--- config.mk ---
export PLATFORM = asap7
export DESIGN_NAME = spi_txn_arbiter
export DESIGN_NICKNAME = d
export VERILOG_FILES = /design/src/rtl/spi_arb_pkg.sv /design/src/rtl/rr_arbiter.sv /design/src/rtl/spi_txn_arbiter.sv
export SDC_FILE = /design/constraint.sdc
export NUM_CORES = 1
export LEC_CHECK = 0
export BUFFER_PORTS_ARGS = -buffer_cell BUFx2_ASAP7_75t_R
export CORE_MARGIN = 1.2
export CORE_UTILIZATION = 55
export CORNER = WC
export DETAILED_ROUTE_END_ITERATION = 8
export GPL_TIMING_DRIVEN = 0
export PLACE_DENSITY_LB_ADDON = 0.3
export SLEW_MARGIN = 10
export SYNTH_ARGS = -nofsm -noshare
export SYNTH_HDL_FRONTEND = slang
export SYNTH_SLANG_ARGS = --single-unit
--- constraint.sdc ---
# times in ps, capacitances in fF
create_clock -name clk_i -period 1005 [get_ports clk_i]
set_input_delay 50.25 -clock clk_i [delete_from_list [all_inputs] [get_ports clk_i]]
set_output_delay 50.25 -clock clk_i [all_outputs]
set_load 0.5 [all_outputs]
--- src/rtl/spi_arb_pkg.sv ---
// spi_arb_pkg: shared states, SPI core control-word layout and register-select constants.
package spi_arb_pkg;
  typedef enum logic [3:0] {IDLE, LOAD, START, POLL, POLL_WAIT, UNLOAD, ABORT, DONE, RELEASE} state_e;
  localparam int CTRL_SEND = 0;
  localparam int CTRL_ALL_ONES = 1;
  localparam int CTRL_ALL_ZEROS = 2;
  localparam int CTRL_TX_LSB = 4;
  localparam int CTRL_RX_LSB = 16;
  localparam logic REG_CTRL = 1'b0;
  localparam logic REG_DATA = 1'b1;
  function automatic logic [31:0] make_ctrl(input logic [9:0] len);
    logic [31:0] c;
    c = '0;
    c[CTRL_SEND] = 1'b1;
    c[CTRL_ALL_ONES] = 1'b0;
    c[CTRL_ALL_ZEROS] = 1'b0;
    c[CTRL_TX_LSB +: 9] = 9'(len - 10'd1);
    c[CTRL_RX_LSB +: 10] = len - 10'd1;
    return c;
  endfunction
endpackage

--- src/rtl/rr_arbiter.sv ---
// rr_arbiter: combinational round-robin pick of the first request at or after the pointer.
module rr_arbiter #(
  parameter int N = 2,
  parameter int IW = N > 1 ? $clog2(N) : 1
) (
  input  logic [N-1:0]  req_i,
  input  logic [IW-1:0] ptr_i,
  output logic [N-1:0]  gnt_o,
  output logic [IW-1:0] idx_o,
  output logic          any_o
);
  logic [IW-1:0] j;
  always_comb begin
    gnt_o = '0;
    idx_o = '0;
    any_o = 1'b0;
    j = '0;
    for (int i = 0; i < N; i++) begin
      j = IW'((int'(ptr_i) + i) % N);
      if (!any_o && req_i[j]) begin
        any_o = 1'b1;
        gnt_o[j] = 1'b1;
        idx_o = j;
      end
    end
  end
endmodule

--- src/rtl/spi_txn_arbiter.sv ---
// spi_txn_arbiter: round-robin sharing of the SPI core register port between byte-stream requesters.
module spi_txn_arbiter
  import spi_arb_pkg::*;
#(
  parameter int N_REQ = 2,
  parameter int DEPTH = 16,
  parameter int LEN_W = $clog2(DEPTH) + 1,
  parameter int TIMEOUT = 4096
) (
  input  logic                   clk_i,
  input  logic                   reset_i,
  input  logic [N_REQ-1:0]       req_i,
  input  logic [N_REQ*LEN_W-1:0] len_i,
  input  logic [N_REQ*8-1:0]     tx_byte_i,
  input  logic [N_REQ-1:0]       tx_valid_i,
  output logic [N_REQ-1:0]       tx_ready_o,
  output logic [7:0]             rx_byte_o,
  output logic [N_REQ-1:0]       rx_valid_o,
  output logic [N_REQ-1:0]       done_o,
  output logic [N_REQ-1:0]       err_o,
  output logic                   busy_o,
  output logic                   wr_o,
  output logic                   reg_sel_o,
  output logic [31:0]            addr_o,
  output logic [31:0]            entrada_o,
  input  logic [31:0]            salida_i
);
  localparam int IW = N_REQ > 1 ? $clog2(N_REQ) : 1;
  localparam int CW = $clog2(TIMEOUT + 1);
  localparam logic [LEN_W-1:0] MAX_LEN = LEN_W'(DEPTH);
  state_e state_q, state_d;
  logic [IW-1:0] owner_q, owner_d, rr_q, rr_d, gnt_idx;
  logic [LEN_W-1:0] len_q, len_d, k_q, k_d, req_len, sat_len;
  logic [CW-1:0] cnt_q, cnt_d;
  logic [31:0] addr_q, addr_d;
  logic [N_REQ-1:0] owner_oh, unused_gnt;
  logic gnt_any, timed_out;
  logic [23:0] unused_salida;
  rr_arbiter #(.N(N_REQ), .IW(IW)) u_rr (
    .req_i(req_i),
    .ptr_i(rr_q),
    .gnt_o(unused_gnt),
    .idx_o(gnt_idx),
    .any_o(gnt_any)
  );
  assign req_len = len_i[gnt_idx*LEN_W +: LEN_W];
  assign sat_len = req_len > MAX_LEN ? MAX_LEN : req_len;
  assign owner_oh = N_REQ'(1) << owner_q;
  assign timed_out = cnt_q == CW'(TIMEOUT - 1);
  assign busy_o = state_q != IDLE && state_q != RELEASE;
  assign addr_o = addr_d;
  assign unused_salida = salida_i[31:8];
  always_comb begin
    state_d = state_q;
    owner_d = owner_q;
    rr_d = rr_q;
    len_d = len_q;
    k_d = k_q;
    cnt_d = cnt_q;
    addr_d = addr_q;
    tx_ready_o = '0;
    rx_valid_o = '0;
    rx_byte_o = '0;
    done_o = '0;
    err_o = '0;
    wr_o = 1'b0;
    reg_sel_o = REG_CTRL;
    entrada_o = '0;
    case (state_q)
      IDLE: if (gnt_any) begin
        owner_d = gnt_idx;
        len_d = sat_len;
        k_d = '0;
        state_d = sat_len == '0 ? DONE : LOAD;
      end
      LOAD: begin
        tx_ready_o = owner_oh;
        if (tx_valid_i[owner_q]) begin
          wr_o = 1'b1;
          reg_sel_o = REG_DATA;
          addr_d = 32'(k_q);
          entrada_o = {24'b0, tx_byte_i[owner_q*8 +: 8]};
          k_d = k_q + LEN_W'(1);
          state_d = k_q == len_q - LEN_W'(1) ? START : LOAD;
        end
      end
      START: begin
        wr_o = 1'b1;
        entrada_o = make_ctrl(10'(len_q));
        cnt_d = '0;
        k_d = '0;
        state_d = POLL;
      end
      POLL: begin
        cnt_d = cnt_q + CW'(1);
        state_d = timed_out ? ABORT : POLL_WAIT;
      end
      POLL_WAIT: begin
        cnt_d = cnt_q + CW'(1);
        state_d = !salida_i[CTRL_SEND] ? UNLOAD : timed_out ? ABORT : POLL;
      end
      ABORT: begin
        wr_o = 1'b1;
        err_o = owner_oh;
        state_d = RELEASE;
      end
      // read k is issued while byte k-1, requested last cycle, is delivered
      UNLOAD: begin
        reg_sel_o = k_q != len_q ? REG_DATA : REG_CTRL;
        addr_d = k_q != len_q ? 32'(k_q) : addr_q;
        rx_valid_o = k_q != '0 ? owner_oh : '0;
        rx_byte_o = k_q != '0 ? salida_i[7:0] : '0;
        k_d = k_q + LEN_W'(1);
        state_d = k_q == len_q ? DONE : UNLOAD;
      end
      DONE: begin
        done_o = owner_oh;
        state_d = RELEASE;
      end
      RELEASE: begin
        rr_d = owner_q == IW'(N_REQ - 1) ? '0 : owner_q + IW'(1);
        state_d = IDLE;
      end
      default: state_d = IDLE;
    endcase
  end
  always_ff @(posedge clk_i) begin
    if (!reset_i) begin
      state_q <= IDLE;
      owner_q <= '0;
      rr_q <= '0;
      len_q <= '0;
      k_q <= '0;
      cnt_q <= '0;
      addr_q <= '0;
    end else begin
      state_q <= state_d;
      owner_q <= owner_d;
      rr_q <= rr_d;
      len_q <= len_d;
      k_q <= k_d;
      cnt_q <= cnt_d;
      addr_q <= addr_d;
    end
  end
endmodule

--- asap7_excerpts/config.mk ---
# From asap7/config.mk (excerpt)
# The design's config.mk overrides what is set with ?=.
export DONT_USE_CELLS          = *x1p*_ASAP7* *xp*_ASAP7*
export DONT_USE_CELLS          += SDF* ICG*
export IO_PLACER_H             ?= M4
export IO_PLACER_V             ?= M5
export MIN_ROUTING_LAYER       ?= M2
export MIN_CLK_ROUTING_LAYER   ?= M4
export MAX_ROUTING_LAYER       ?= M7
--- asap7_excerpts/tech.lef ---
# From asap7/lef/asap7_tech_1x_201209.lef (excerpt)
LAYER M2
  TYPE ROUTING ;
  DIRECTION HORIZONTAL ;
  WIDTH 0.018 ;
  PITCH 0.045 0.036 ;
END M2
LAYER M3
  TYPE ROUTING ;
  DIRECTION VERTICAL ;
  PITCH 0.036 ;
  WIDTH 0.018 ;
END M3
LAYER M4
  TYPE ROUTING ;
  DIRECTION HORIZONTAL ;
  PITCH 0.048 ;
  WIDTH 0.024 ;
END M4
LAYER M5
  TYPE ROUTING ;
  DIRECTION VERTICAL ;
  PITCH 0.048 ;
  WIDTH 0.024 ;
END M5
LAYER M6
  TYPE ROUTING ;
  DIRECTION HORIZONTAL ;
  PITCH 0.064 ;
  WIDTH 0.032 ;
END M6
LAYER M7
  TYPE ROUTING ;
  DIRECTION VERTICAL ;
  PITCH 0.064 ;
  WIDTH 0.032 ;
  TYPE ROUTING ;
  DIRECTION VERTICAL ;
END M7
# From asap7/lef/asap7sc7p5t_28_R_1x_220121a.lef (excerpt)
SITE asap7sc7p5t
  CLASS CORE ;
  SIZE 0.054 BY 0.270 ;
END asap7sc7p5t
--- asap7_excerpts/setRC.tcl ---
# From asap7/setRC.tcl (excerpt)
# Resistance in kohm and capacitance in fF, per um of wire. Final timing uses extracted values instead.
set_layer_rc -layer M2 -resistance 4.62311E-02 -capacitance 1.84542E-01
set_layer_rc -layer M3 -resistance 3.63251E-02 -capacitance 1.53955E-01
set_layer_rc -layer M4 -resistance 2.03083E-02 -capacitance 1.89434E-01
set_layer_rc -layer M5 -resistance 1.93005E-02 -capacitance 1.71593E-01
set_layer_rc -layer M6 -resistance 1.18619E-02 -capacitance 1.76146E-01
set_layer_rc -layer M7 -resistance 1.25311E-02 -capacitance 1.47030E-01
set_wire_rc -signal -resistance 3.23151E-02 -capacitance 1.73323E-01
set_wire_rc -clock -resistance 5.13971E-02 -capacitance 1.44549E-01
--- asap7_excerpts/cells.lib ---
/* Excerpt of the cell library that the flow read, with its values unchanged. It holds, for a
   selection of cell families, the type with the most instances after synthesis of the first run. It
   also covers part of the worst setup path after synthesis of the first run. Delay tables are given
   for some arcs of that path, cut to the rows and columns near its slews and loads. Of an arc's
   conditions, only those that set its delay on the path are kept. All files have the units and
   conditions of the first. Everything else is left out. */
/* asap7/lib/NLDM/asap7sc7p5t_INVBUF_RVT_SS_nldm_220122.lib.gz */
library (asap7sc7p5t_INVBUF_RVT_SS_nldm_211120) {
  delay_model : table_lookup;
  capacitive_load_unit (1,ff);
  leakage_power_unit : "1pW";
  time_unit : "1ps";
  voltage_unit : "1V";
  nom_temperature : 100;
  nom_voltage : 0.63;
  operating_conditions (PVT_0P63V_100C) {
    process : 1;
    temperature : 100;
    voltage : 0.63;
  }
  lu_table_template (delay_template_7x7_x1) {
    variable_1 : input_net_transition;
    variable_2 : total_output_net_capacitance;
  }
  cell (BUFx12f_ASAP7_75t_R) {
    area : 0.26244;
    pin (Y) {
      direction : output;
      function : "A";
      timing () {
        related_pin : "A";
        timing_sense : positive_unate;
        timing_type : combinational;
        cell_fall (delay_template_7x7_x1) {
          index_1 ("10, 20, 40");
          index_2 ("5.76, 11.52, 23.04");
          values ( \
            "25.4986, 28.969, 34.8363", \
            "29.0593, 32.5401, 38.3437", \
            "35.9052, 39.4659, 45.3064" \
          );
        }
      }
    }
    pin (A) {
      direction : input;
      capacitance : 2.17579;
    }
  }
  cell (BUFx2_ASAP7_75t_R) {
    area : 0.0729;
    leakage_power () {
      value : 1885.9;
    }
    pin (Y) {
      direction : output;
      function : "A";
    }
    pin (A) {
      direction : input;
      capacitance : 0.5065;
    }
  }
}
/* asap7/lib/NLDM/asap7sc7p5t_OA_RVT_SS_nldm_211120.lib.gz */
library (asap7sc7p5t_OA_RVT_SS_nldm_211120) {
  lu_table_template (delay_template_7x7_x1) {
    variable_1 : input_net_transition;
    variable_2 : total_output_net_capacitance;
  }
  cell (OA211x2_ASAP7_75t_R) {
    area : 0.11664;
    pin (Y) {
      direction : output;
      function : "(A1 * B * C) + (A2 * B * C)";
      timing () {
        related_pin : "A2";
        timing_sense : positive_unate;
        timing_type : combinational;
        cell_fall (delay_template_7x7_x1) {
          index_1 ("10, 20, 40");
          index_2 ("2.88, 5.76");
          values ( \
            "56.1222, 65.7965", \
            "58.554, 68.2722", \
            "64.3504, 74.0541" \
          );
        }
      }
    }
    pin (A1) {
      direction : input;
      capacitance : 0.452518;
    }
    pin (A2) {
      direction : input;
      capacitance : 0.481403;
    }
    pin (B) {
      direction : input;
      capacitance : 0.364942;
    }
    pin (C) {
      direction : input;
      capacitance : 0.375156;
    }
  }
}
/* asap7/lib/NLDM/asap7sc7p5t_SEQ_RVT_SS_nldm_220123.lib */
library (asap7sc7p5t_SEQ_RVT_SS_nldm_220123) {
  lu_table_template (delay_template_7x7) {
    variable_1 : input_net_transition;
    variable_2 : total_output_net_capacitance;
  }
  cell (DFFHQNx1_ASAP7_75t_R) {
    area : 0.2916;
    leakage_power () {
      value : 3148.24;
    }
    pin (QN) {
      direction : output;
      function : "IQN";
      timing () {
        related_pin : "CLK";
        timing_sense : non_unate;
        timing_type : rising_edge;
        cell_fall (delay_template_7x7) {
          index_1 ("5, 10, 20");
          index_2 ("2.88, 5.76");
          values ( \
            "90.3294, 109.369", \
            "92.1511, 111.196", \
            "95.7604, 114.813" \
          );
        }
      }
    }
    pin (CLK) {
      direction : input;
      capacitance : 0.446638;
    }
    pin (D) {
      direction : input;
      capacitance : 0.524726;
    }
    ff (IQN,IQNN) {
      clocked_on : "CLK";
      next_state : "!D";
    }
  }
}
/* asap7/lib/NLDM/asap7sc7p5t_SIMPLE_RVT_SS_nldm_211120.lib.gz */
library (asap7sc7p5t_SIMPLE_RVT_SS_nldm_211120) {
  lu_table_template (delay_template_7x7_x1) {
    variable_1 : input_net_transition;
    variable_2 : total_output_net_capacitance;
  }
  cell (AND2x2_ASAP7_75t_R) {
    area : 0.08748;
    leakage_power () {
      value : 2258.46;
    }
    pin (Y) {
      direction : output;
      function : "(A * B)";
    }
    pin (A) {
      direction : input;
      capacitance : 0.447496;
    }
    pin (B) {
      direction : input;
      capacitance : 0.490388;
    }
  }
  cell (AND2x4_ASAP7_75t_R) {
    area : 0.1458;
    pin (Y) {
      direction : output;
      function : "(A * B)";
      timing () {
        related_pin : "B";
        timing_sense : positive_unate;
        timing_type : combinational;
        cell_rise (delay_template_7x7_x1) {
          index_1 ("20, 40");
          index_2 ("2.88, 5.76, 11.52");
          values ( \
            "31.7077, 37.3114, 47.2811", \
            "37.8685, 43.4613, 53.421" \
          );
        }
      }
    }
    pin (A) {
      direction : input;
      capacitance : 0.952813;
    }
    pin (B) {
      direction : input;
      capacitance : 0.914873;
    }
  }
  cell (NOR2x2_ASAP7_75t_R) {
    area : 0.1458;
    pin (Y) {
      direction : output;
      function : "(!A * !B)";
      timing () {
        related_pin : "B";
        timing_sense : negative_unate;
        timing_type : combinational;
        cell_rise (delay_template_7x7_x1) {
          index_1 ("20, 40");
          index_2 ("1.44, 2.88");
          values ( \
            "16.6781, 21.4803", \
            "20.7427, 27.0768" \
          );
        }
      }
    }
    pin (A) {
      direction : input;
      capacitance : 1.81013;
    }
    pin (B) {
      direction : input;
      capacitance : 1.92722;
    }
  }
  cell (OR5x1_ASAP7_75t_R) {
    area : 0.11664;
    pin (Y) {
      direction : output;
      function : "(A) + (B) + (C) + (D) + (E)";
      timing () {
        related_pin : "C";
        timing_sense : positive_unate;
        timing_type : combinational;
        cell_fall (delay_template_7x7_x1) {
          index_1 ("20, 40");
          index_2 ("0.72, 1.44");
          values ( \
            "70.1291, 77.1945", \
            "73.5133, 80.5999" \
          );
        }
      }
    }
    pin (A) {
      direction : input;
      capacitance : 0.483058;
    }
    pin (B) {
      direction : input;
      capacitance : 0.434739;
    }
    pin (C) {
      direction : input;
      capacitance : 0.433194;
    }
    pin (D) {
      direction : input;
      capacitance : 0.434474;
    }
    pin (E) {
      direction : input;
      capacitance : 0.47167;
    }
  }
  cell (XOR2x2_ASAP7_75t_R) {
    area : 0.16038;
    pin (Y) {
      direction : output;
      function : "(A * !B) + (!A * B)";
      timing () {
        related_pin : "A";
        timing_sense : positive_unate;
        timing_type : combinational;
        when : "!B";
        cell_fall (delay_template_7x7_x1) {
          index_1 ("20, 40, 80");
          index_2 ("1.44, 2.88");
          values ( \
            "43.9556, 49.5256", \
            "50.4115, 55.9178", \
            "61.8452, 67.5368" \
          );
        }
      }
    }
    pin (A) {
      direction : input;
      capacitance : 0.847255;
    }
    pin (B) {
      direction : input;
      capacitance : 0.901156;
    }
  }
}
=== Word-level counts from Yosys, hierarchy flattened ===
Index checks and enable logic that the tools add are counted.

* Bits in writable memories: 0
* Memories: 0
* Bits in latches: 0
* Logic and storage cells: 92
* Memory bits (read-only): 0
* Flip-flop bits (word level): 61
* Input bits: 64
* Output and inout bits: 83

* Shifts and indexed selects: 3
* $lt $le $gt $ge: 4
* Multiply operators: 1
* Div/mod/pow operators: 0
* Bitwise operators: 0
* Add/subtract/negate cells: 6
* Muxes and demuxes: 41
* Reduce and logical (&&, ||, !) cells: 15
* Eq/ne operators: 15

{| class="wikitable"
|+ Operator list
! kind !! number
|-
| 2-to-1 mux 32 bit || 2
|-
| one-hot mux 32 bit (2 select lines) || 1
|-
| one-hot mux 26 bit (2 select lines) || 1
|-
| one-hot mux 4 bit (7 select lines) || 1
|-
| one-hot mux 13 bit (2 select lines) || 1
|-
| 2-to-1 mux 8 bit || 3
|-
| one-hot mux 5 bit (4 select lines) || 1
|-
| equality test 4 x 3 -> 1 bit (second input constant) || 4
|-
| 2-to-1 mux 2 bit || 8
|-
| indexed part select 16 x 5 -> 8 bit || 1
|-
| 2-to-1 mux 5 bit || 3
|-
| adder 13 x 1 -> 13 bit (second input constant) || 1
|-
| equality test 13 x 12 -> 1 bit (second input constant) || 1
|-
| 2-to-1 mux 1 bit || 13
|-
| equality test 5 bit || 2
|-
| indexed part select 10 x 5 -> 5 bit || 1
|-
| 2-to-1 mux 3 bit || 3
|-
| equality test 4 x 2 -> 1 bit (second input constant) || 2
|-
| 2-to-1 mux 4 bit || 2
|-
| nonzero test 4 bit || 2
|-
| less-than comparator 1 x 2 -> 1 bit (second input constant) || 3
|-
| OR reduction 2 bit || 3
|-
| subtractor 5 x 1 -> 6 bit (second input constant) || 1
|-
| adder 5 x 1 -> 5 bit (second input constant) || 1
|-
| other kinds (19) || 24
|}

=== Logic depth before layout (Yosys ltp) ===
Gate-level depths: netlist of the first run.

* Depth in word-level cells: 14
* Mapped depth: 8
* Mapped depth without buffers: 6

=== Hierarchy ===
A second synthesis of the first run with hierarchy kept.

* Cells, all modules: 455
* Area total of the unflattened synthesis: 55.273 um2

{| class="wikitable"
|+ Modules (own cells, without submodules)
! module !! instances !! area an instance (um2) !! seq. area each (um2) !! cells each
|-
| spi_txn_arbiter || 1 || 54.806 || 17.788 || 450
|-
| rr_arbiter || 1 || 0.467 || 0.000 || 5
|}

=== Least setup slack after synthesis of the first run ===
No wires, ideal clock.

* Path type: reg-to-reg
* Start: register k_q[1]
* End: register addr_q[16]
* Library setup time: 27.9 ps
* Slack: 560.5 ps
* Data required time: 977.1 ps
* Buffers on the path: 2
* Period minus slack after synthesis: 444.5 ps
* Arrival: 416.6 ps
* Stages on the path, launching flop included: 8
* Cell sequence: DFFHQNx1 > XOR2x2 > OR5x1 > OA211x2 > BUFx12f > BUFx12f > NOR2x2 > AND2x4

* Longest elaborated chain between the ends: 3

{| class="wikitable"
|+ RTL lines
! element !! line !! source
|-
| start, declared || spi_txn_arbiter.sv:33 || <nowiki>logic [LEN_W-1:0] len_q, len_d, k_q, k_d, req_len, sat_len;</nowiki>
|-
| start signal, assigned || spi_txn_arbiter.sv:141 || <nowiki>k_q <= k_d;</nowiki>
|-
| != test 5 bit || spi_txn_arbiter.sv:110 || <nowiki>addr_d = k_q != len_q ? 32'(k_q) : addr_q;</nowiki>
|-
| 2-to-1 mux 32 bit || spi_txn_arbiter.sv:110 ||
|-
| one-hot mux 32 bit (2 select lines) || spi_txn_arbiter.sv:69 || <nowiki>case (state_q)</nowiki>
|-
| via addr_o[16] || spi_txn_arbiter.sv:24 || <nowiki>output logic [31:0] addr_o,</nowiki>
|-
| end signal, assigned || spi_txn_arbiter.sv:143 || <nowiki>addr_q <= addr_d;</nowiki>
|-
| end, declared || spi_txn_arbiter.sv:35 || <nowiki>logic [31:0] addr_q, addr_d;</nowiki>
|}

The timed path passes the listed nets, and every way through them passes these cells.
A chain may end at the register's enable or synchronous reset.

=== Worst setup path after layout of the first run ===
* Start: register k_q[1]
* End: output port addr_o[1]

* Longest elaborated chain between the ends: 3
* Elaborated cells between the ends (all ways): 4
* Those cells by class: eq/ne (1); mux (3)

{| class="wikitable"
|+ RTL lines
! element !! line
|-
| != test 5 bit || spi_txn_arbiter.sv:110
|-
| 2-to-1 mux 32 bit || spi_txn_arbiter.sv:110
|-
| one-hot mux 32 bit (2 select lines) (*) || spi_txn_arbiter.sv:69
|-
| end, declared || spi_txn_arbiter.sv:24
|}

Mark *: on every way between the ends. The rest lies on a longest branch, timed or not.

=== Use of the excerpt's cells after synthesis of the first run ===
{| class="wikitable"
|+ Cells by type
! cell !! number !! total area (um2)
|-
| DFFHQNx1 || 61 || 17.788
|-
| AND2x2 || 43 || 3.762
|-
| BUFx2 || 35 || 2.552
|-
| AND2x4 || 24 || 3.499
|-
| NOR2x2 || 19 || 2.770
|-
| XOR2x2 || 6 || 0.962
|-
| OA211x2 || 6 || 0.700
|-
| OR5x1 || 4 || 0.467
|-
| BUFx12f || 3 || 0.787
|-
| types not in the excerpt (26) || 205 || 19.071
|-
| all cells || 406 || 52.357
|}

=== Cell delays on the worst setup path before layout of the first run ===
No wires, ideal clock.

* Path type: reg-to-reg
* Launch clock arrival: 0.0 ps

{| class="wikitable"
|+ Arcs
! cell !! timing arc !! edge in and out !! input slew (ps) !! load capacitance (fF) !! cell delay (ps)
|-
| DFFHQNx1 || CLK to QN || rise to fall || 0.0 || 4.22 || 97.3
|-
| XOR2x2 || A to Y || fall to fall || 67.3 || 1.89 || 60.0
|-
| OR5x1 || C to Y || fall to fall || 22.1 || 1.42 || 77.4
|-
| OA211x2 || A2 to Y || fall to fall || 34.0 || 3.29 || 64.0
|-
| BUFx12f || A to Y || fall to fall || 33.9 || 10.60 || 36.8
|-
| BUFx12f || A to Y || fall to fall || 17.5 || 19.25 || 35.6
|-
| NOR2x2 || B to Y || fall to rise || 24.7 || 1.41 || 17.6
|-
| AND2x4 || B to Y || rise to rise || 22.9 || 0.52 || 28.0
|}

* Arrival: 416.6 ps
* Data required time: 977.1 ps
* Slack: 560.5 ps

==> summary.txt, run 1 <==
Run status
  – Status: finished clean

Placed design
  – Routability cong.: 0.530
  – Count of buffers from port buffering: 112
  – Area post-placement: 62.9 µm²
  – Final HPWL DP: 843 µm

CTS
  – Clock Latency Late Sink: 96 ps
  – Clock slew at reported path FFs: 52 ps
  – PostCTS Resize Cnt: 0
  – CTS tree: built
  – Maximum buffer depth of the clock tree: 2
  – TritonCTS Buffers: 9
  – H-Tree Depth: 3
  – Root Driver: BUFx2
  – Total clock sinks: 61
  – Hold buffer count at CTS: 0
  – Number of post-CTS setup repair buffers: 0

Routing
  – DRC viols: 0
  – DRT antenna net count: 0
  – Initial detailed-routing violation count: 100
  – DR vias: 3,774
  – Final Routed Wirelength: 1050 µm
  – 1st-pass router iterations: 4
  – Avg WL per Cell: 1.72 µm
  – Via density: 6.17

Global route
  – Largest net degree at the start of global routing: 12
  – Routing usage on M2: 0.181
  – Global route overflow: 0
  – M4 GRT Util: 0.0532
  – M3 Use GR: 0.159
  – Vias in the first global route: 3,693
  – First-pass GRT wire length: 1690 µm
  – GR peak layer: M2
  – GRT Overall Usage: 0.0862

Floorplanning
  – Site row count: 35
  – Die height: 12.2 µm
  – # IOs: 147
  – Die width: 12.2 µm
  – Core area: 91.3 µm²
  – Starting density of the core: 0.573
  – Die ar.: 148 µm²

Setup path
  – Critical path launch point: k_q[1]
  – CP required: 955 ps
  – CP Depth: 7
  – R2R depth: 7
  – Buf/Inv on CP: 2
  – Reg2reg end: addr_q[16]
  – Max Fanout on Critical Path: 10
  – CP peak stage delay: 119 ps
  – Crit path arrival time: 554 ps
  – Crit. End Element: output port
  – Worst path cell trace: XOR2x2, OR5x1, OA211x2, BUFx12f, NAND2x1, OA21x2, BUFx2
  – CP delay by family, top: flip-flops
  – Worst path slowest cell: DFFHQNx1
  – Register-to-Register Setup Slack: 527 ps
  – FF-to-FF Start: k_q[1]
  – Critical path type: reg -> out
  – Setup crit start kind: flip-flop
  – Setup crit end: addr_o[1]

Finish
  – Share of cells above drive strength 1: 0.544
  – Area Growth Syn to Fin: 24.7%
  – Multi-input combinational cell area: 29.6 µm²
  – Nets: 601
  – Number of diodes: 0
  – Reg area: 17.8 µm²
  – Filler cells: 461
  – Final Instance Area: 65.3 µm²

Logic synthesis
  – Synth Cell Area: 52.4 µm²
  – Post-synthesis average cell area: 0.129 µm²
  – Cells after synthesis: 406
  – Sequential-to-total area share from yosys stat: 0.340
  – Syn. warnings: 1
  – #FFs+latches synth: 61
  – Post-synthesis cell type count: 35

Power and ir drop
  – Worst VDD drop: 1930 µV
  – Leakage: 1030 nW
  – PwrDens: 4050 nW/µm²

STA
  – Final Max Tran Viols: 0
  – Least-Margin Pin Slew: 131 ps
  – Peak Freq: 1650 MHz
  – Final Critical Period: 604 ps
  – Rel. slew slack: 0.590
  – Setup violators final: 0
  – Fin crit share: 0.601
  – Setup TNS: 0 ps
  – Unrepaired setup endpoints after global routing: false
  – Final Hold Fails: 0
  – Final clock skew: 9.05 ps

Min path
  – Hold/Removal Path Class: in -> reg

Job
  – Max cap viols: 0
## cell usage after synthesis
master     n  area [µm²]
TIELOx1    1      0.0437
NOR3x1     1       0.160
OA21x2    17        1.74
AOI22x1    1       0.146
AO32x1     1       0.117
INVx1     21       0.919
OR3x1      9       0.787
OA211x2    6       0.700
BUFx12f    3       0.787
AND3x1    35        3.06
AND2x2    43        3.76
AND5x1     2       0.233
NOR2x2    19        2.77
NOR2x1    28        2.45
AO22x1     1       0.131
BUFx3      1      0.0875
XOR2x1     2       0.350
AO221x1    3       0.437
AND4x1     4       0.408
OA31x2     1       0.219
AOI211x1   1       0.175
OR2x2      5       0.437
AND2x4    24        3.50
NAND2x1   23        2.01
OAI21x1    6       0.700
BUFx2     35        2.55
XOR2x2     6       0.962
AO21x1    22        1.92
OR4x1      8       0.816
AOI21x1    5       0.583
AO211x2    1       0.233
BUFx6f     4       0.583
OR5x1      4       0.467
XNOR2x2    2       0.321
DFFHQNx1  61        17.8
## worst min-delay path, cell delays in order
cell and delay (ps):
BUFx2 24, AO21x1 27, OA21x2 25, NOR2x1 12
## power breakdown
part / total, mW / leakage (nW) / internal, mW / switching, mW
logic: 0.136 / 825 / 0.0684 / 0.0671
registers: 0.0725 / 156 / 0.0672 / 0.00519
clock network: 0.0555 / 44.7 / 0.0343 / 0.0212
total: 0.264 / 1030 / 0.170 / 0.0935
## worst min path at each step
| stage | from | endpoint | slack (ps) | cells after the start |
|---|---|---|---|---|
| 6_report | req_i[0] | owner_q | 14 | 4 |
| 5_1_grt | req_i[0] | owner_q | 11 | 4 |
| 4_1_cts | req_i[0] | owner_q | 14 | 4 |
| 3_5_place_dp | cnt_q[7] | cnt_q[7] | 100 | 2 |
| 3_3_place_gp | cnt_q[7] | cnt_q[7] | 97 | 2 |
| 2_1_floorplan | reset_i | owner_q | 72 | 2 |
## placed cells by master, fill, tap and decap left out, types with 2 or more instances in the layout
cell type / count
AND2x2: 43
AND2x4: 24
AND3x1: 35
AND4x1: 4
AND5x1: 2
AO21x1: 22
AO221x1: 3
AOI21x1: 5
BUFx10: 3
BUFx12f: 3
BUFx2: 156
BUFx24: 2
BUFx6f: 4
DFFHQNx1: 61
INVx1: 21
NAND2x1: 23
NOR2x1: 28
NOR2x2: 19
OA211x2: 6
OA21x2: 17
OAI21x1: 6
OR2x2: 5
OR3x1: 9
OR4x1: 8
OR5x1: 4
TIELOx1: 9
XNOR2x2: 2
XOR2x1: 2
XOR2x2: 6
## metal layers
metal	share of wire	wire (µm)
M7	0	0
M2	0.37	385
M5	0.050	53
M4	0.14	149
M6	0	0
M3	0.44	464
## flip-flops by register name (all words and copies together) (netlist names)
signal   count
cnt_q       13
addr_q      32
k_q          5
len_q        5
owner_q      1
state_q      4
rr_q         1
## per-stage QoR
step           worst slack [ps]  power, mW  hold slack [ps]  utilization  std cells
2_1_floorplan               561      0.182             71.8            -        414
3_3_place_gp                519      0.210             97.4        0.689        596
3_5_place_dp                517      0.211             99.6        0.689        596
4_1_cts                     402      0.265             13.7        0.715        612
5_1_grt                     384      0.274             11.5        0.715        612
6_report                    401      0.264             14.2        0.715        612
## area by class of cell
class                           instances  area share
Buffer                                 43      0.0614
Clock buffer                           15      0.0346
Clock inverter                          1     0.00156
Inverter                               21      0.0141
Multi-Input combinational cell        280       0.453
Sequential cell                        61       0.273
Tap cell                               70      0.0313
Tie cell                                9     0.00603
Timing Repair Buffer                  112       0.125
## logic make-up after synthesis
| group | after synthesis | synth area share |
|---|---|---|
| AOI/OAI and AO/OA | 65 | 0.136 |
| xor gates and xnor gates | 10 | 0.0312 |
| buffers and inverters | 64 | 0.0941 |
| DFF | 61 | 0.340 |
| other | 1 | 0.000835 |
| and+or+nand+nor | 205 | 0.398 |
(Power assumes the default switching activity.)
==> run 2: changes to the inputs <==
--- a/config.mk
+++ b/config.mk
@@ -5,9 +5,10 @@
 export SDC_FILE = /design/constraint.sdc
 export NUM_CORES = 1
 export LEC_CHECK = 0
+export ABC_AREA = 1
 export BUFFER_PORTS_ARGS = -buffer_cell BUFx2_ASAP7_75t_R
 export CORE_MARGIN = 1.2
-export CORE_UTILIZATION = 55
+export CORE_UTILIZATION = 47
 export CORNER = WC
 export DETAILED_ROUTE_END_ITERATION = 8
 export GPL_TIMING_DRIVEN = 0
==> constraint.sdc (replaced) <==
# times in ps, capacitances in fF
create_clock -name clk_i -period 500 [get_ports clk_i]
set_input_delay 25 -clock clk_i [delete_from_list [all_inputs] [get_ports clk_i]]
set_output_delay 25 -clock clk_i [all_outputs]
set_load 0.5 [all_outputs]
==> run 2 against run 1 <==
  * The run now ends with negative setup slack unresolved
  * Synthesized area grew 6.7%
  * Global-route usage shrank 0.52 points
  * Largest power group unchanged
  * Highest routed layer unchanged
  * Synthesized cell count grew 13%
  * Critical endpoint unchanged
  * Critical path depth grew 4
  * Worst hold slack lost 8.8 ps
  * Worst setup slack lost 410 ps
  * Sequential power grew 97%
==> summary.txt, run 2 <==
STA
  – Hold WS: 5.44 ps (was 14.2 ps)
  – Setup violators final: 17 (was 0)
  – Unrepaired setup endpoints after global routing: true (was false)
  – Worst setup margin: -6.38 ps (was 401 ps)
  – Final clock skew: 5.97 ps (was 9.05 ps)
  – Final Hold Fails: 0 (unchanged)
  – Rel. slew slack: 0.628 (was 0.590)
  – Final Max Tran Viols: 0 (unchanged)
  – Peak Freq: 1970 MHz
  – Least-Margin Pin Slew: 119 ps (was 131 ps)
  – Fin crit share: 1.01
  – Setup TNS: -73.2 ps (was 0 ps)
  – Final Critical Period: 506 ps

Logic synthesis
  – Count leader, synth: DFFHQNx1 (unchanged)
  – Most frequent cells after synthesis: DFFHQNx1 (61), NOR2x1 (59), INVx1 (42), NAND2x1 (42), AND2x2 (41) (was DFFHQNx1 (61), AND2x2 (43), AND3x1 (35), BUFx2 (35), NOR2x1 (28))
  – Yosys top cell area share: 0.318 (was 0.340)
  – Sequential-to-total area share from yosys stat: 0.318 (was 0.340)
  – Post-synthesis cell type count: 33 (was 35)
  – Synth area leader: DFFHQNx1 (unchanged)
  – Main synth FF type: DFFHQNx1 (unchanged)
  – Synth Cell Area: 55.9 µm² (was 52.4 µm²)
  – Cells after synthesis: 460 (was 406)
  – Post-synth ARST share: 0 (unchanged)
  – Synth area leaders: DFFHQNx1 (32%), NOR2x1 (9.2%), NAND2x1 (6.6%) (was DFFHQNx1 (34%), AND2x2 (7.2%), AND2x4 (6.7%))
  – Post-synthesis average cell area: 0.121 µm² (was 0.129 µm²)
  – Syn. warnings: 1 (unchanged)
  – #FFs+latches synth: 61 (unchanged)

Routing
  – DR vias: 4,244 (was 3,774)
  – Initial detailed-routing violation count: 72 (was 100)
  – DRT antenna net count: 0 (unchanged)
  – Via density: 5.84 (was 6.17)
  – DRC viols: 0 (unchanged)
  – Final Routed Wirelength: 1170 µm (was 1050 µm)
  – 1st-pass router iterations: 3 (was 4)
  – Avg WL per Cell: 1.61 µm (was 1.72 µm)

Global route
  – M4 GRT Util: 0.0231 (was 0.0532)
  – First-pass GRT wire length: 1890 µm (was 1690 µm)
  – Routing usage on M2: 0.173 (was 0.181)
  – GRT Overall Usage: 0.0810 (was 0.0862)
  – M3 Use GR: 0.163 (was 0.159)
  – Global route overflow: 0 (unchanged)
  – Largest net degree at the start of global routing: 13 (was 12)
  – GR peak layer: M2 (unchanged)
  – Vias in the first global route: 4,110 (was 3,693)

Setup path
  – FF-to-FF Start: state_q[1] (was k_q[1])
  – Crit. End Element: output port (unchanged)
  – Buf/Inv on CP: 4 (was 2)
  – Worst path cell trace: BUFx3, NOR2x2, AOI21x1, NAND3x2, NAND2x2, NAND2x2, BUFx12f, BUFx12f, OR2x2, NAND2x1, BUFx3 (was XOR2x2, OR5x1, OA211x2, BUFx12f, NAND2x1, OA21x2, BUFx2)
  – Critical path type: reg -> out (unchanged)
  – CP required: 475 ps (was 955 ps)
  – CP delay by family, top: simple AND/OR/NAND/NOR gates (was flip-flops)
  – Critical path launch point: k_q[0] (was k_q[1])
  – Worst path slowest cell: DFFHQNx1 (unchanged)
  – CP peak stage delay: 96 ps (was 119 ps)
  – Max Fanout on Critical Path: 10 (unchanged)
  – Setup crit start kind: flip-flop (unchanged)
  – Crit path arrival time: 481 ps (was 554 ps)

Finish
  – Commonest non-fill, non-tap cell in the layout: BUFx2 (unchanged)
  – Top flop regs: addr_q: 32 flops, cnt_q: 13 flops (unchanged)
  – Most flop-heavy register: addr_q (unchanged)
  – Final cell count without fillers: 727 (was 612)
  – Area Growth Syn to Fin: 33.4% (was 24.7%)
  – Number of diodes: 0 (unchanged)
  – Nets: 708 (was 601)
  – Filler cells: 556 (was 461)
  – Final Instance Area: 74.5 µm² (was 65.3 µm²)
  – Most frequent cells in the layout: BUFx2 (178), DFFHQNx1 (61), NOR2x1 (52) (was BUFx2 (156), DFFHQNx1 (61), AND2x2 (43))
  – Final Core Density: 0.652 (was 0.715)
  – Max reg flops: 32 (unchanged)
  – Share of cells above drive strength 1: 0.538 (was 0.544)

Floorplanning
  – Site row count: 39 (was 35)
  – Starting density of the core: 0.489 (was 0.573)
  – Core area: 114 µm² (was 91.3 µm²)
  – Die ar.: 177 µm² (was 148 µm²)
  – # IOs: 147 (unchanged)
  – Die width: 13.3 µm (was 12.2 µm)
  – Die height: 13.3 µm (was 12.2 µm)

Power and ir drop
  – PwrDens: 8320 nW/µm² (was 4050 nW/µm²)
  – Leakage: 1140 nW (was 1030 nW)
  – Pwr Total: 0.620 mW (was 0.264 mW)
  – Worst VDD drop: 4750 µV (was 1930 µV)

Placed design
  – Count of buffers from port buffering: 112 (unchanged)
  – Area post-placement: 66.6 µm² (was 62.9 µm²)
  – Placed instance count: 658 (was 596)
  – Routability cong.: 0.551 (was 0.530)
  – Dpl ws: 30.0 ps (was 517 ps)
  – Final HPWL DP: 905 µm (was 843 µm)

Min path
  – Hold path start: len_i[4] (was req_i[0])
  – Hold/Removal Path Class: in -> reg (unchanged)

CTS
  – CTS tree: built (unchanged)
  – H-Tree Depth: 3 (unchanged)
  – Maximum buffer depth of the clock tree: 2 (unchanged)
  – Total clock sinks: 61 (unchanged)
  – Clock slew at reported path FFs: 33 ps (was 52 ps)
  – Clock Latency Late Sink: 91 ps (was 96 ps)
  – Root Driver: BUFx4 (was BUFx2)
  – TritonCTS Buffers: 9 (unchanged)

Job
  – Max cap viols: 0 (unchanged)

Run status
  – Status: complete, but fails checks (was finished clean)
  – Failing checks: negative setup slack
## run 2: cell families (layout without fill, tap and decap cells)
family / after synthesis / in the layout / share of synthesized area
other cells: 1 / 9 / 0.000783
buf+inv: 88 / 268 / 0.106
flops: 61 / 61 / 0.318
xor+xnor: 9 / 9 / 0.0261
compound gates: 74 / 74 / 0.143
simple gates: 227 / 228 / 0.406
## run 2: timing repair
action                                  4_1_cts  5_1_grt
pin swaps                                    17       13
endpoints found under the setup margin       53       51
hold buffers                                  1        0
setup buffers                                41       10
resized for setup                            21       13
endpoints found under the hold margin         1        0
cloned                                        1        0
## run 2: power by group
part | leakage, nW | switching, mW | internal (mW) | total, mW
logic | 942 | 0.196 | 0.178 | 0.375
registers | 156 | 0.00906 | 0.134 | 0.143
clock network | 37.7 | 0.0469 | 0.0545 | 0.101
total | 1140 | 0.252 | 0.367 | 0.620
## run 2: area by class of cell
cell class	count	area [µm²]	share of cell area
Buffer	40	3.79	0.0509
Inverter	48	2.32	0.0311
Timing Repair Buffer	164	12.6	0.170
Tie cell	9	0.394	0.00528
Clock buffer	12	1.68	0.0225
Clock inverter	4	0.612	0.00822
Tap cell	78	2.27	0.0305
Multi-Input combinational cell	311	33.0	0.443
Sequential cell	61	17.8	0.239
## run 2: worst paths after layout
path | to | slack [ps] | cells past startpoint
worst max register to register | k_q[2] | 48 | 11
worst max-delay path | addr_o[1] | -6 | 11
worst min-delay path | len_q[4] | 5 | 5
worst min register to register | cnt_q[10] | 80 | 1
## run 2: worst register-to-register path, stage by stage (launching register included)
cell and delay (ps):
DFFHQNx1 99, INVx3 24, NOR2x1 30, NAND2x2 32, BUFx2 45, NOR2x1 28, NOR2x2 30, INVx2 32
NOR2x2 33, NAND2x1 20, XOR2x2 43, NOR2x1 16
## run 2: metal layers
| layer | share of wire | wire, µm |
|---|---|---|
| M6 | 0 | 0 |
| M7 | 0 | 0 |
| M4 | 0.080 | 93 |
| M3 | 0.48 | 564 |
| M5 | 0.053 | 62 |
| M2 | 0.38 | 448 |
